===== src/rtl/dfe_mon_pkg.sv =====
// Shared types and helpers for the DFE tap monitor: capture FSM encoding and
// a saturating increment used by the event counters.
package dfe_mon_pkg;

  localparam int CAP_ST_W = 2;

  typedef enum logic [CAP_ST_W-1:0] {
    IDLE  = 2'd0,
    ARMED = 2'd1,
    FILL  = 2'd2,
    DONE  = 2'd3
  } cap_state_e;

  // Increments cnt unless it already holds the all-ones value of a width-bit counter.
  function automatic logic [31:0] sat_inc(input logic [31:0] cnt, input int width);
    logic [32:0] lim;
    lim = (33'd1 << width) - 33'd1;
    return ({1'b0, cnt} >= lim) ? cnt : cnt + 32'd1;
  endfunction

endpackage


===== src/rtl/dfe_tap_monitor_if.sv =====
// Bundle of the DFE stage taps: packed samples plus per-tap valid/overflow/underflow.
interface dfe_tap_monitor_if #(
  parameter int DATA_WIDTH = 16,
  parameter int N_STAGES   = 6
);
  logic [N_STAGES*DATA_WIDTH-1:0] stage_data;
  logic [N_STAGES-1:0]            stage_valid;
  logic [N_STAGES-1:0]            stage_ovf;
  logic [N_STAGES-1:0]            stage_unf;

  modport master (output stage_data, stage_valid, stage_ovf, stage_unf);
  modport slave  (input  stage_data, stage_valid, stage_ovf, stage_unf);
endinterface


===== src/rtl/dfe_mon_cap_buf.sv =====
// Capture buffer: simple dual-port RAM with one write port and a registered read port.
module dfe_mon_cap_buf #(
  parameter  int DATA_WIDTH = 16,
  parameter  int CAP_DEPTH  = 32,
  localparam int AW         = $clog2(CAP_DEPTH)
) (
  input  logic                  clk,
  input  logic                  rst,
  input  logic                  wr_en,
  input  logic [AW-1:0]         wr_addr,
  input  logic [DATA_WIDTH-1:0] wr_data,
  input  logic [AW-1:0]         rd_addr,
  output logic [DATA_WIDTH-1:0] rd_data
);
  logic [DATA_WIDTH-1:0] mem [CAP_DEPTH];
  logic [DATA_WIDTH-1:0] rd_data_d, rd_data_q;

  // Reading before the edge update gives old data on a same-address collision.
  always_comb rd_data_d = mem[rd_addr];

  // NOTE: the storage array has no reset so it maps onto RAM; only the read register is cleared.
  always_ff @(posedge clk) begin
    if (wr_en) mem[wr_addr] <= wr_data;
  end

  always_ff @(posedge clk) begin
    if (rst) rd_data_q <= '0;
    else     rd_data_q <= rd_data_d;
  end

  assign rd_data = rd_data_q;
endmodule


===== src/rtl/dfe_tap_monitor.sv =====
// DFE tap monitor: lane select with registered outputs, sticky flags, saturating
// counters and a triggered burst capture into dfe_mon_cap_buf.
module dfe_tap_monitor
  import dfe_mon_pkg::*;
#(
  parameter  int DATA_WIDTH = 16,
  parameter  int N_STAGES   = 6,
  parameter  int CNT_WIDTH  = 16,
  parameter  int CAP_DEPTH  = 32,
  localparam int SEL_WIDTH  = $clog2(N_STAGES + 1),
  localparam int AW         = $clog2(CAP_DEPTH)
) (
  input  logic                  clk,
  input  logic                  rst,
  dfe_tap_monitor_if.slave      stage_if,
  input  logic [SEL_WIDTH-1:0]  out_sel,
  input  logic                  clr_sticky,
  input  logic                  cap_arm,
  input  logic                  cap_trig_mode,
  input  logic [AW-1:0]         cap_rd_addr,
  output logic [DATA_WIDTH-1:0] mon_out,
  output logic                  mon_valid,
  output logic                  mon_ovf,
  output logic                  mon_unf,
  output logic [N_STAGES-1:0]   sticky_ovf,
  output logic [N_STAGES-1:0]   sticky_unf,
  output logic [CNT_WIDTH-1:0]  valid_cnt,
  output logic [CNT_WIDTH-1:0]  event_cnt,
  output logic [CAP_ST_W-1:0]   cap_state,
  output logic [DATA_WIDTH-1:0] cap_rd_data
);
  logic [SEL_WIDTH-1:0]  eff_sel, sel_d, sel_q;
  logic                  sel_change;
  logic [DATA_WIDTH-1:0] lane_data;
  logic                  lane_valid, lane_ovf, lane_unf, trig;
  logic [DATA_WIDTH-1:0] mon_out_d, mon_out_q;
  logic                  mon_valid_d, mon_valid_q, mon_ovf_d, mon_ovf_q, mon_unf_d, mon_unf_q;
  logic [N_STAGES-1:0]   sticky_ovf_d, sticky_ovf_q, sticky_unf_d, sticky_unf_q;
  logic [CNT_WIDTH-1:0]  valid_cnt_d, valid_cnt_q, event_cnt_d, event_cnt_q;
  cap_state_e            state_d, state_q;
  logic [AW-1:0]         wr_ptr_d, wr_ptr_q, wr_addr;
  logic                  wr_en;

  // NOTE: every always_comb target gets a default first, so no latch can be inferred.
  always_comb begin
    eff_sel    = (out_sel > SEL_WIDTH'(N_STAGES)) ? '0 : out_sel;
    sel_change = (eff_sel != sel_q);
    lane_data  = '0;
    lane_valid = 1'b0;
    lane_ovf   = 1'b0;
    lane_unf   = 1'b0;
    for (int k = 0; k < N_STAGES; k++) begin
      if (eff_sel == SEL_WIDTH'(k + 1)) begin
        lane_data  = stage_if.stage_data[k*DATA_WIDTH +: DATA_WIDTH];
        lane_valid = stage_if.stage_valid[k];
        lane_ovf   = stage_if.stage_ovf[k];
        lane_unf   = stage_if.stage_unf[k];
      end
    end
  end

  always_comb begin
    sel_d        = eff_sel;
    mon_out_d    = lane_data;
    mon_valid_d  = lane_valid & ~sel_change;
    mon_ovf_d    = lane_ovf;
    mon_unf_d    = lane_unf;
    // A simultaneous event beats the clear.
    sticky_ovf_d = (sticky_ovf_q & {N_STAGES{~clr_sticky}}) | stage_if.stage_ovf;
    sticky_unf_d = (sticky_unf_q & {N_STAGES{~clr_sticky}}) | stage_if.stage_unf;
    valid_cnt_d  = valid_cnt_q;
    event_cnt_d  = event_cnt_q;
    if (sel_change) begin
      valid_cnt_d = '0;
      event_cnt_d = '0;
    end else begin
      if (lane_valid)            valid_cnt_d = CNT_WIDTH'(sat_inc(32'(valid_cnt_q), CNT_WIDTH));
      if (lane_ovf || lane_unf)  event_cnt_d = CNT_WIDTH'(sat_inc(32'(event_cnt_q), CNT_WIDTH));
    end
  end

  always_comb begin
    state_d  = state_q;
    wr_ptr_d = wr_ptr_q;
    wr_en    = 1'b0;
    wr_addr  = wr_ptr_q;
    trig     = lane_valid & (cap_trig_mode ? (lane_ovf | lane_unf) : 1'b1);
    unique case (state_q)
      IDLE: begin
        if (cap_arm && eff_sel != '0) begin
          state_d  = ARMED;
          wr_ptr_d = '0;
        end
      end
      ARMED: begin
        if (sel_change) begin
          state_d = IDLE;
        end else if (cap_arm) begin
          wr_ptr_d = '0;
        end else if (trig) begin
          wr_en    = 1'b1;
          wr_addr  = '0;
          wr_ptr_d = AW'(1);
          state_d  = FILL;
        end
      end
      FILL: begin
        if (sel_change) begin
          state_d = IDLE;
        end else if (cap_arm) begin
          state_d  = ARMED;
          wr_ptr_d = '0;
        end else if (lane_valid) begin
          wr_en = 1'b1;
          if (wr_ptr_q == AW'(CAP_DEPTH - 1)) state_d = DONE;
          else                                wr_ptr_d = wr_ptr_q + AW'(1);
        end
      end
      DONE: begin
        if (cap_arm) begin
          state_d  = ARMED;
          wr_ptr_d = '0;
        end
      end
      default: state_d = IDLE;
    endcase
  end

  // NOTE: registers update only with non-blocking assignments; all next values come from always_comb.
  always_ff @(posedge clk) begin
    if (rst) begin
      sel_q        <= '0;
      mon_out_q    <= '0;
      mon_valid_q  <= 1'b0;
      mon_ovf_q    <= 1'b0;
      mon_unf_q    <= 1'b0;
      sticky_ovf_q <= '0;
      sticky_unf_q <= '0;
      valid_cnt_q  <= '0;
      event_cnt_q  <= '0;
      state_q      <= IDLE;
      wr_ptr_q     <= '0;
    end else begin
      sel_q        <= sel_d;
      mon_out_q    <= mon_out_d;
      mon_valid_q  <= mon_valid_d;
      mon_ovf_q    <= mon_ovf_d;
      mon_unf_q    <= mon_unf_d;
      sticky_ovf_q <= sticky_ovf_d;
      sticky_unf_q <= sticky_unf_d;
      valid_cnt_q  <= valid_cnt_d;
      event_cnt_q  <= event_cnt_d;
      state_q      <= state_d;
      wr_ptr_q     <= wr_ptr_d;
    end
  end

  dfe_mon_cap_buf #(.DATA_WIDTH(DATA_WIDTH), .CAP_DEPTH(CAP_DEPTH)) u_cap_buf (
    .clk     (clk),
    .rst     (rst),
    .wr_en   (wr_en),
    .wr_addr (wr_addr),
    .wr_data (lane_data),
    .rd_addr (cap_rd_addr),
    .rd_data (cap_rd_data)
  );

  assign mon_out    = mon_out_q;
  assign mon_valid  = mon_valid_q;
  assign mon_ovf    = mon_ovf_q;
  assign mon_unf    = mon_unf_q;
  assign sticky_ovf = sticky_ovf_q;
  assign sticky_unf = sticky_unf_q;
  assign valid_cnt  = valid_cnt_q;
  assign event_cnt  = event_cnt_q;
  assign cap_state  = state_q;
endmodule


===== src/flat_wrapper.sv =====
// flat-port wrapper written by rule: the top's interface ports become plain ports
module dfe_tap_monitor_flat import dfe_mon_pkg::*;
#(
  parameter  int DATA_WIDTH = 16,
  parameter  int N_STAGES   = 6,
  parameter  int CNT_WIDTH  = 16,
  parameter  int CAP_DEPTH  = 32,
  localparam int SEL_WIDTH  = $clog2(N_STAGES + 1),
  localparam int AW         = $clog2(CAP_DEPTH)
)
  (clk, rst, out_sel, clr_sticky, cap_arm, cap_trig_mode, cap_rd_addr, mon_out, mon_valid, mon_ovf, mon_unf, sticky_ovf, sticky_unf, valid_cnt, event_cnt, cap_state, cap_rd_data, stage_if_stage_data, stage_if_stage_valid, stage_if_stage_ovf, stage_if_stage_unf);
  dfe_tap_monitor_if #(.DATA_WIDTH(DATA_WIDTH), .N_STAGES(N_STAGES)) stage_if_i ();
  input  logic clk;
  input  logic rst;
  input  logic [SEL_WIDTH-1:0] out_sel;
  input  logic clr_sticky;
  input  logic cap_arm;
  input  logic cap_trig_mode;
  input  logic [AW-1:0] cap_rd_addr;
  output logic [DATA_WIDTH-1:0] mon_out;
  output logic mon_valid;
  output logic mon_ovf;
  output logic mon_unf;
  output logic [N_STAGES-1:0] sticky_ovf;
  output logic [N_STAGES-1:0] sticky_unf;
  output logic [CNT_WIDTH-1:0] valid_cnt;
  output logic [CNT_WIDTH-1:0] event_cnt;
  output logic [CAP_ST_W-1:0] cap_state;
  output logic [DATA_WIDTH-1:0] cap_rd_data;
  input wire logic [$bits(stage_if_i.stage_data)-1:0] stage_if_stage_data;
  input wire logic [$bits(stage_if_i.stage_valid)-1:0] stage_if_stage_valid;
  input wire logic [$bits(stage_if_i.stage_ovf)-1:0] stage_if_stage_ovf;
  input wire logic [$bits(stage_if_i.stage_unf)-1:0] stage_if_stage_unf;
  assign stage_if_i.stage_data = stage_if_stage_data;
  assign stage_if_i.stage_valid = stage_if_stage_valid;
  assign stage_if_i.stage_ovf = stage_if_stage_ovf;
  assign stage_if_i.stage_unf = stage_if_stage_unf;
  dfe_tap_monitor #(.DATA_WIDTH(DATA_WIDTH), .N_STAGES(N_STAGES), .CNT_WIDTH(CNT_WIDTH), .CAP_DEPTH(CAP_DEPTH)) u_core (.clk(clk), .rst(rst), .stage_if(stage_if_i), .out_sel(out_sel), .clr_sticky(clr_sticky), .cap_arm(cap_arm), .cap_trig_mode(cap_trig_mode), .cap_rd_addr(cap_rd_addr), .mon_out(mon_out), .mon_valid(mon_valid), .mon_ovf(mon_ovf), .mon_unf(mon_unf), .sticky_ovf(sticky_ovf), .sticky_unf(sticky_unf), .valid_cnt(valid_cnt), .event_cnt(event_cnt), .cap_state(cap_state), .cap_rd_data(cap_rd_data));
endmodule

===== config.mk =====
export PLATFORM = asap7
export DESIGN_NAME = dfe_tap_monitor_flat
export DESIGN_NICKNAME = d
export VERILOG_FILES = /design/src/rtl/dfe_mon_pkg.sv /design/src/rtl/dfe_tap_monitor_if.sv /design/src/rtl/dfe_mon_cap_buf.sv /design/src/rtl/dfe_tap_monitor.sv /design/src/flat_wrapper.sv
export SDC_FILE = /design/constraint.sdc
export NUM_CORES = 1
export LEC_CHECK = 0
export ABC_AREA = 0
export BUFFER_PORTS_ARGS = -buffer_cell BUFx4_ASAP7_75t_R
export CAP_MARGIN = 20
export CORE_MARGIN = 1.2
export CORE_UTILIZATION = 45
export CORNER = WC
export DETAILED_ROUTE_END_ITERATION = 8
export SETUP_SLACK_MARGIN = 2.0
export SYNTH_ARGS = -nofsm -noshare
export SYNTH_HDL_FRONTEND = slang
export SYNTH_SLANG_ARGS = --single-unit

===== constraint.sdc =====
# times in ps, capacitances in fF
create_clock -name clk -period 722 [get_ports clk]
set_input_delay 144.4 -clock clk [delete_from_list [all_inputs] [get_ports clk]]
set_output_delay 144.4 -clock clk [all_outputs]
set_load 1 [all_outputs]

==> results.sh, run 1 <==
export IMPL_fmax_mhz=1630
export IMPL_clk_latency_ps=138
export IMPL_grt_pass1_vias=26874
export IMPL_synth_comb_area_leader="compound AO/OA/AOI/OAI gates"
export IMPL_holdBufCountCts=0
export IMPL_ctsHtreeMaxLevel=2
export IMPL_antenna_cells=0
export IMPL_multi_input_area_um2=213
export IMPL_max_cap_viol_count=0
export IMPL_design_area_um2=461
export IMPL_seq_area_um2=175
export IMPL_path_class="flop to flop"
export IMPL_finalClockSkew_ps=13.5
export IMPL_drive_gt1_share_pct=36.7
export IMPL_ys_ff_latch=601
export IMPL_gr_max_usage_layer="M2"
export IMPL_static_leakage_power_nw=6120
export IMPL_synth_seq_area_share_pct=41.0
export IMPL_crit_fanout=26
export IMPL_dpl_worst_slack_ps=26.1
export IMPL_final_common_cell="NAND2x1"
export IMPL_postCtsSetupBuffers=0
export IMPL_finalSetupViolCount=0
export IMPL_finalHoldViolCount=0
export IMPL_port_buffers=207
export IMPL_core_region_area_um2=939
export IMPL_clockBufferDepth=3
export IMPL_netlist_instances=3431
export IMPL_hold_path_class="primary input to flop"
export IMPL_cts_buffers=36
export IMPL_final_cells=3808
export IMPL_ys_async_sr_fraction_pct=0
export IMPL_worst_slew_pin_slew_ps=296
export IMPL_yosysWarnings=1
export IMPL_grt_first_pass_wirelength_um=15600
export IMPL_rsz0062_at_grt="no"
export IMPL_worstSetupStartpointType="flop"
export IMPL_vias_per_cell=8.05
export IMPL_slew_headroom_pct=7.36
export IMPL_cts_root_buf="BUFx8"
export IMPL_peakVddDrop_mv=1.57
export IMPL_synth_compound_area_share_pct=24.8
export IMPL_wirelength_um=10600
export IMPL_grt_overflow=0
export IMPL_m2_usage_pct=25.2
export IMPL_final_cell_mix="NAND2x1, DFFHQNx1, OA21x2"
export IMPL_p_per_area_nw_per_um2=3680
export IMPL_num_vias=30664
export IMPL_synth_xor_xnor_area_share_pct=0.453
export IMPL_yosys_most_used_dff="DFFHQNx1"
export IMPL_dp_cells=3744
export IMPL_setup_slack_ps=108
export IMPL_final_nets=3626
export IMPL_crit_path_end_kind="flop"
export IMPL_gp_congestion=0.571
export IMPL_synth_area_um2=428
export IMPL_worstPathArrival_ps=723
export IMPL_start_util_pct=45.6
export IMPL_drtPass1Iterations=4
export IMPL_synth_distinct_cells=37
export IMPL_rows=113
export IMPL_clk_pin_slew_ps=23
export IMPL_use_m4_pct=2.42
export IMPL_ant_nets=0
export IMPL_yosys_area_share_simple_pct=24.4
export IMPL_drv_slew=0
export IMPL_dieWidth_um=33.2
export IMPL_utilization_pct=49.1
export IMPL_run_status="complete, no violations"
export IMPL_drt_iter0_drc=889
export IMPL_hpwl_um=7240
export IMPL_synth_nets=3558
export IMPL_avgSynthCellArea_um2=0.125
export IMPL_fin_tns_setup_ps=0
export IMPL_grt_max_degree=80
export IMPL_dpl_instance_area_um2=446
export IMPL_drt_wirelength_per_cell_um=2.78
export IMPL_use_m3_pct=23.7
export IMPL_track_usage_pct=11.1
export IMPL_min_period_ps=614
export IMPL_die_h_um=33.2
export IMPL_drc=0
export IMPL_synthAdderAreaFrac_pct=0
export IMPL_fill_cells=4738
export IMPL_die_area_um2=1100
export IMPL_cts_resized=0
export IMPL_numClockSinks=601
export IMPL_num_io_pins=208
export IMPL_cts_tree="done"
export IMPL_period_share_pct=85.1
export IMPL_syn2layout_area_growth_pct=7.83
export IMPL_cp_required_ps=830
[flip-flops by register name (all words and copies together), names as in the netlist]
register	cells
u_core.mon_valid	1
u_core.mon_out	16
u_core.sticky_unf	6
u_core.mon_ovf	1
u_core.event_cnt	16
u_core.sticky_ovf	6
u_core.u_cap_buf.rd_data	16
u_core.u_cap_buf.mem	512
u_core.cap_state	2
u_core.valid_cnt	16
u_core.sel_q	3
u_core.mon_unf	1
u_core.wr_ptr_q	5
[worst max-delay path, cell delays in order (launching register included)]
cell and delay (ps):
DFFHQNx1 106, XNOR2x1 43, OR3x1 54, AO21x1 39, AO221x2 85, BUFx3 59
OR3x1 52, BUFx5 58, NAND2x1 33, OA21x2 36
[layer usage]
metal | vias to the layer above | routed length (um)
M7 | - | 0
M6 | 0 | 0
M5 | 0 | 297
M4 | 220 | 922
M3 | 1758 | 5330
M2 | 17113 | 4040
M1 | 11573 | -
[report_power, final]
group          leakage, nW  internal, mW  switching (mW)  total, mW
registers             1870         0.824          0.0185      0.845
logic                 3940         0.118           0.130      0.253
clock network          314         0.321           0.279      0.600
[synthesized netlist by cell type (9+ instances only)]
cell type | n | share of area, %
XNOR2x2 | 10 | 0.37
OAI21x1 | 23 | 0.63
AND3x1 | 112 | 2.3
DFFHQNx1 | 601 | 41
AND4x1 | 10 | 0.24
NOR2x1 | 25 | 0.51
AO21x1 | 34 | 0.70
OR3x1 | 200 | 4.1
NAND2x1 | 747 | 15
BUFx2 | 267 | 4.5
BUFx3 | 39 | 0.80
AND2x2 | 45 | 0.92
AOI221x1 | 19 | 0.91
AO221x1 | 34 | 1.2
AOI21x1 | 20 | 0.55
BUFx6f | 9 | 0.31
INVx1 | 361 | 3.7
OA21x2 | 512 | 12
OR4x1 | 19 | 0.45
OA211x2 | 290 | 7.9
AO32x1 | 19 | 0.52
OR2x2 | 9 | 0.18
[kinds of logic after synthesis]
family | count (synthesis)
flops | 601
compound gates | 957
buf+inv | 679
xor+xnor | 12
simple gates | 1182
[path summary, 6_finish.rpt]
check,from,endpoint,slack [ps],cells past startpoint
worst max-delay path,u_core.sel_q[0],u_core.u_cap_buf.mem[16][4],108,9
worst min-delay path,rst,u_core.cap_state[1],44,2
worst max register to register,u_core.sel_q[0],u_core.u_cap_buf.mem[16][4],108,9
worst min register to register,u_core.u_cap_buf.mem[1][3],u_core.u_cap_buf.mem[1][3],79,1
[layout make-up]
type / count / share of cell area [%]
inverter: 364 / 3.48
multi-input combinational: 2151 / 46.1
sequential: 601 / 38.0
timing repair buffer: 345 / 7.36
clock inverter: 11 / 0.303
clock buffer: 53 / 3.01
tap: 283 / 1.79
[stage by stage]
step	hold slack [ps]	power, mW
2_1_floorplan	75.6	1.06
3_3_place_gp	78.0	1.12
3_5_place_dp	78.5	1.12
4_1_cts	37.2	1.70
5_1_grt	37.8	1.74
6_report	44.2	1.70
Power figures use the tool's default switching activity.
==> run 2: changes to the inputs <==
--- a/config.mk
+++ b/config.mk
@@ -15,4 +15,6 @@
 export SETUP_SLACK_MARGIN = 2.0
 export SYNTH_ARGS = -nofsm -noshare
 export SYNTH_HDL_FRONTEND = slang
+export SYNTH_HIERARCHICAL = 1
+export SYNTH_MINIMUM_KEEP_SIZE = 0
 export SYNTH_SLANG_ARGS = --single-unit
==> run 2 against run 1 <==
Critical path depth rose by 6. Sequential power down 3.2%. First-iteration DRC count down 15%. Setup slack got worse by 47 ps. Combinational power decreased by 9.1%. Largest power group unchanged.
==> results.sh, run 2 <==
export IMPL_pwr_share_seq_pct=49.4
export IMPL_port_buffers=207
export IMPL_p_per_area_nw_per_um2=3560
export IMPL_yosys_area_share_simple_pct=24.0
export IMPL_num_io_pins=208
export IMPL_drt_iter0_drc=758
export IMPL_avgSynthCellArea_um2=0.126
export IMPL_r2r_slack_ps=66
export IMPL_finalSetupViolCount=0
export IMPL_clockBufferDepth=3
export IMPL_drtPass1Iterations=4
export IMPL_hold_path_class="primary input to flop"
export IMPL_regMostFlops="u_core/u_cap_buf/mem"
export IMPL_power_internal_mw=1.24
export IMPL_track_usage_pct=11.3
export IMPL_num_vias=29815
export IMPL_cp_required_ps=842
export IMPL_grt_first_pass_wirelength_um=15500
export IMPL_netlist_instances=3337
export IMPL_worstHoldStart="rst"
export IMPL_hold_end="u_core/wr_ptr_q[0]"
export IMPL_yosys_most_used_dff="DFFHQNx1"
export IMPL_grt_overflow=0
export IMPL_worstRegToRegCells=14
export IMPL_clk_latency_ps=137
export IMPL_min_path_cells=2
export IMPL_final_cell_mix="DFFHQNx1, AO21x1, NAND2x1"
export IMPL_synth_seq_area_share_pct=41.7
export IMPL_wl_m2_um=4240
export IMPL_cts_buffers=37
export IMPL_ys_ff_latch=601
export IMPL_numClockSinks=601
export IMPL_die_area_um2=1090
export IMPL_drt_wirelength_per_cell_um=2.78
export IMPL_crit_fanout=24
export IMPL_netSwitchingPower_uw=410
export IMPL_holdWs_ps=43.2
export IMPL_drv_slew=0
export IMPL_ant_nets=0
export IMPL_rows=112
export IMPL_synth_comb_area_leader="compound AO/OA/AOI/OAI gates"
export IMPL_hpwl_um=7380
export IMPL_drive_gt1_share_pct=34.5
export IMPL_synth_xor_xnor_area_share_pct=0.344
export IMPL_utilization_pct=50.5
export IMPL_finalClockSkew_ps=13.6
export IMPL_synthAdderAreaFrac_pct=0
export IMPL_wirelength_um=10500
export IMPL_run_status="complete, no violations"
export IMPL_yosysMostFrequentCell="DFFHQNx1"
export IMPL_syn2layout_area_growth_pct=10.8
export IMPL_period_share_pct=91.6
export IMPL_dpl_instance_area_um2=450
export IMPL_worstPathArrival_ps=782
export IMPL_static_leakage_power_nw=6320
export IMPL_grt_max_degree=80
export IMPL_yosysWarnings=34
export IMPL_ys_async_sr_fraction_pct=0
export IMPL_grt_pass1_vias=27032
export IMPL_die_h_um=32.9
export IMPL_synth_compound_area_share_pct=24.8
export IMPL_design_area_um2=465
export IMPL_start_util_pct=45.6
export IMPL_finalHoldViolCount=0
export IMPL_swShare_pct=24.7
export IMPL_dieWidth_um=32.9
export IMPL_rr_endpoint="u_core/u_cap_buf/mem[7][13]"
export IMPL_slew_headroom_pct=20.5
export IMPL_drc=0
export IMPL_holdBufCountCts=0
export IMPL_crit_path_end_kind="flop"
export IMPL_final_common_cell="DFFHQNx1"
export IMPL_cts_resized=0
export IMPL_max_cap_viol_count=0
export IMPL_m3_length_um=5120
export IMPL_synth_top_area_cell="DFFHQNx1"
export IMPL_rsz0062_at_grt="no"
export IMPL_yosys_top_cells_count="DFFHQNx1, AO21x1, NAND2x1, NOR2x1, INVx1"
export IMPL_fin_tns_setup_ps=0
export IMPL_synth_distinct_cells=39
export IMPL_pwr_share_comb_pct=13.9
export IMPL_path_class="primary input to flop"
export IMPL_core_region_area_um2=921
export IMPL_vias_per_cell=7.86
export IMPL_worst_slew_pin_slew_ps=255
export IMPL_wl_m4_um=833
export IMPL_gp_congestion=0.604
export IMPL_clk_pin_slew_ps=21
export IMPL_final_cells=3792
export IMPL_synth_top_area_share_pct=41.7
export IMPL_final_nets=3610
export IMPL_worstSetupStartpointType="primary input"
export IMPL_peakVddDrop_mv=1.48
export IMPL_r2r_start="u_core/sel_q[0]"
export IMPL_fmax_mhz=1510
export IMPL_synth_nets=3464
export IMPL_clkPwrFrac_pct=36.7
export IMPL_postCtsSetupBuffers=0
export IMPL_min_period_ps=662
export IMPL_cts_root_buf="BUFx8"
export IMPL_antenna_cells=0
export IMPL_largest_reg_flops=512
export IMPL_dp_cells=3725
export IMPL_synth_area_um2=420
export IMPL_maxUsedRoutingLayer="M5"
export IMPL_yosys_top_cells_area="DFFHQNx1, AO21x1, NAND2x1"
export IMPL_cts_tree="done"
export IMPL_ctsHtreeMaxLevel=2
==> run 2: cell types whose count changed after synthesis, sizes merged, moves of 99 or more <==
cell and delta:
AO21 +380, NAND2 -350, OA21 -276, NOR2 +256, OR3 -103, OA211 -99
==> run 2: cell families after synthesis <==
| group | after synthesis |
|---|---|
| and+or+nand+nor | 1134 |
| AOI/OAI and AO/OA | 999 |
| DFF | 601 |
| buffers and inverters | 594 |
| xor gates and xnor gates | 9 |
==> run 2: through the flow <==
stage | power (mW) | worst slack (ps)
floorplan | 1.01 | -37.1
global placement | 1.07 | -59.8
detailed placement | 1.07 | -66.0
CTS | 1.66 | 71.0
global route | 1.69 | 38.3
finish | 1.66 | 60.4
==> run 2: worst max path at each step <==
stage                          startpoint                     endpoint  depth (start not counted)
after floorplan                out_sel[1]   u_core/u_cap_buf/mem[5][1]                         18
after global placement         out_sel[0]  u_core/u_cap_buf/mem[16][3]                         13
after detailed placement       out_sel[0]  u_core/u_cap_buf/mem[25][9]                         14
after CTS                 u_core/sel_q[0]  u_core/u_cap_buf/mem[7][13]                         14
after global routing      u_core/sel_q[0]  u_core/u_cap_buf/mem[7][13]                         14
final                          out_sel[0]  u_core/u_cap_buf/mem[7][13]                         15
==> run 2: power by group through the flow <==
stage	combinational (mW)	sequential [mW]	clock [mW]
6_report	0.230	0.818	0.609
5_1_grt	0.240	0.818	0.637
4_1_cts	0.230	0.818	0.613
3_5_place_dp	0.230	0.843	0
3_3_place_gp	0.229	0.843	0
2_1_floorplan	0.174	0.840	0
==> run 2: critical path, cell delays in order <==
cell and delay [ps]:
BUFx4 38, BUFx6f 39, AND3x4 49, AO32x1 50, OR3x1 54, OA31x2 44
AND2x4 40, NOR2x1 41, INVx2 25, OR3x1 65, BUFx6f 38, NOR2x1 26
BUFx6f 52, NOR2x1 26, AO21x1 35
==> run 2: routing by layer <==
metal / vias to the layer above / global-route usage (%)
M4: 257 / 2.33
M5: 0 / 2.51
M2: 16536 / 26.9
M7: - / 0
M1: 11468 / -
M6: 0 / 0
M3: 1554 / 23.3
==> run 2: final cells by class <==
class / count / area, um2
multi-input combinational: 2142 / 210
timing repair buffer: 428 / 44.1
fill: 4669 / 456
tap: 281 / 8.19
sequential: 601 / 175
clock inverter: 13 / 1.11
inverter: 273 / 12.2
clock buffer: 54 / 14.2
==> run 3: changes to the inputs <==
--- a/config.mk
+++ b/config.mk
@@ -12,6 +12,7 @@
 export CORE_UTILIZATION = 45
 export CORNER = WC
 export DETAILED_ROUTE_END_ITERATION = 8
+export PLACE_DENSITY = 0.69
 export SETUP_SLACK_MARGIN = 2.0
 export SYNTH_ARGS = -nofsm -noshare
 export SYNTH_HDL_FRONTEND = slang
==> run 3 against run 2 <==
Global-route usage decreased by 0.79 points. Sequential cell count did not move. Wire length down 7.6%. First-iteration DRC count grew 2.4%. Register-to-register slack got worse by 7 ps. Clock-buffer cell count shrank 2. Via count decreased by 1.9%. Combinational power hardly changed. Final cell count about the same. Clock power fell by 3.9%. Sequential power barely moved.
==> results.sh, run 3 (same netlist as run 2, synthesis figures left out) <==
export IMPL_run_status="complete, no violations"
export IMPL_final_common_cell="DFFHQNx1"
export IMPL_port_buffers=207
export IMPL_grt_first_pass_wirelength_um=14600
export IMPL_track_usage_pct=10.5
export IMPL_min_path_cells=2
export IMPL_worstRegToRegCells=14
export IMPL_finalClockSkew_ps=13.7
export IMPL_num_io_pins=208
export IMPL_final_cells=3795
export IMPL_r2r_slack_ps=59
export IMPL_max_cap_viol_count=0
export IMPL_cts_tree="done"
export IMPL_worstPathArrival_ps=781
export IMPL_hpwl_um=6820
export IMPL_r2r_start="u_core/sel_q[0]"
export IMPL_cts_root_buf="BUFx8"
export IMPL_core_region_area_um2=921
export IMPL_static_leakage_power_nw=6330
export IMPL_drc=0
export IMPL_rr_endpoint="u_core/u_cap_buf/mem[17][1]"
export IMPL_seq_area_um2=175
export IMPL_regMostFlops="u_core/u_cap_buf/mem"
export IMPL_worstHoldStart="rst"
export IMPL_dieWidth_um=32.9
export IMPL_slew_headroom_pct=27.7
export IMPL_cts_buffers=35
export IMPL_final_cell_mix="DFFHQNx1, AO21x1, NAND2x1"
export IMPL_grt_overflow=0
export IMPL_ctsHtreeMaxLevel=2
export IMPL_clk_latency_ps=133
export IMPL_die_h_um=32.9
export IMPL_start_util_pct=45.6
export IMPL_multi_input_area_um2=210
export IMPL_min_period_ps=663
export IMPL_syn2layout_area_growth_pct=10.8
export IMPL_die_area_um2=1090
export IMPL_finalSetupViolCount=0
export IMPL_drv_slew=0
export IMPL_num_vias=29247
export IMPL_wirelength_um=9740
export IMPL_holdWs_ps=44.8
export IMPL_peakVddDrop_mv=1.73
export IMPL_dp_cells=3734
export IMPL_finalHoldViolCount=0
export IMPL_largest_reg_flops=512
export IMPL_cp_required_ps=840
export IMPL_ant_nets=0
export IMPL_drt_wirelength_per_cell_um=2.57
export IMPL_cts_resized=0
export IMPL_crit_path_end_kind="flop"
export IMPL_worstSetupStartpointType="flop"
export IMPL_rows=112
export IMPL_crit_fanout=13
export IMPL_path_class="flop to flop"
export IMPL_gp_congestion=0.581
export IMPL_worst_slew_pin_slew_ps=231
export IMPL_drive_gt1_share_pct=34.5
export IMPL_clockBufferDepth=3
export IMPL_rsz0062_at_grt="no"
export IMPL_fin_tns_setup_ps=0
export IMPL_grt_pass1_vias=25765
export IMPL_hold_path_class="primary input to flop"
export IMPL_clk_pin_slew_ps=25
export IMPL_numClockSinks=601
export IMPL_fill_cells=4576
export IMPL_postCtsSetupBuffers=0
export IMPL_grt_max_degree=69
export IMPL_holdBufCountCts=0
export IMPL_fmax_mhz=1510
export IMPL_drt_iter0_drc=776
export IMPL_final_nets=3617
export IMPL_hold_end="u_core/wr_ptr_q[0]"
export IMPL_vias_per_cell=7.71
export IMPL_period_share_pct=91.8
export IMPL_p_per_area_nw_per_um2=3510
export IMPL_antenna_cells=0
export IMPL_drtPass1Iterations=4
[run 3: layer usage]
| metal | track usage, % | wire length (um) | vias to the layer above | part of all wire [%] |
|---|---|---|---|---|
| M3 | 21.4 | 4670 | 1645 | 48 |
| M7 | 0 | 0 | - | 0 |
| M2 | 25.7 | 3910 | 15966 | 40 |
| M4 | 2.70 | 986 | 158 | 10 |
| M5 | 1.37 | 169 | 0 | 1.7 |
| M1 | - | - | 11478 | - |
| M6 | 0 | 0 | 0 | 0 |
[run 3: worst max-delay path, cell delays in order (launching register included)]
cell and delay (ps):
DFFHQNx1 100, XOR2x2 60, AND3x1 35, OA21x2 34, OR2x2 29, AND2x2 31, AND2x4 37, NOR2x1 28
INVx2 22, AND3x1 75, BUFx3 55, AND2x4 39, BUFx6f 37, NOR2x1 20, AO21x1 35
[run 3: report_power, final]
group          switching (mW)  internal, mW
sequential             0.0119         0.804
clock                   0.274         0.311
combinational           0.115         0.109
total                   0.401          1.22
[run 3: area by class of cell]
| type | instances | area share, % |
|---|---|---|
| multi-input combinational | 2142 | 45.2 |
| sequential | 601 | 37.7 |
| timing repair buffer | 437 | 9.68 |
| clock buffer | 52 | 2.91 |
| inverter | 273 | 2.62 |
| tap | 281 | 1.76 |
| clock inverter | 9 | 0.213 |
[run 3: worst max path at each step]
stage | slack (ps) | end | from | cells after the start
after detailed placement | -61 | u_core/u_cap_buf/mem[0][9] | out_sel[0] | 16
after CTS | 70 | u_core/u_cap_buf/mem[17][1] | u_core/sel_q[0] | 14
after global placement | -53 | u_core/u_cap_buf/mem[0][9] | out_sel[0] | 16
after global routing | 50 | u_core/u_cap_buf/mem[17][1] | u_core/sel_q[0] | 14
after floorplan | -37 | u_core/u_cap_buf/mem[5][1] | out_sel[1] | 18
final | 59 | u_core/u_cap_buf/mem[17][1] | u_core/sel_q[0] | 14
[run 3: per-stage QoR]
stage	instance area, um2	utilization (%)	power, mW	worst slack, ps
finish	465	50.5	1.63	59.2
global route	465	50.5	1.67	50.1
CTS	465	50.5	1.63	70.2
detailed placement	451	48.9	1.07	-61.2
global placement	451	48.9	1.07	-52.5
floorplan	429	-	1.01	-37.1
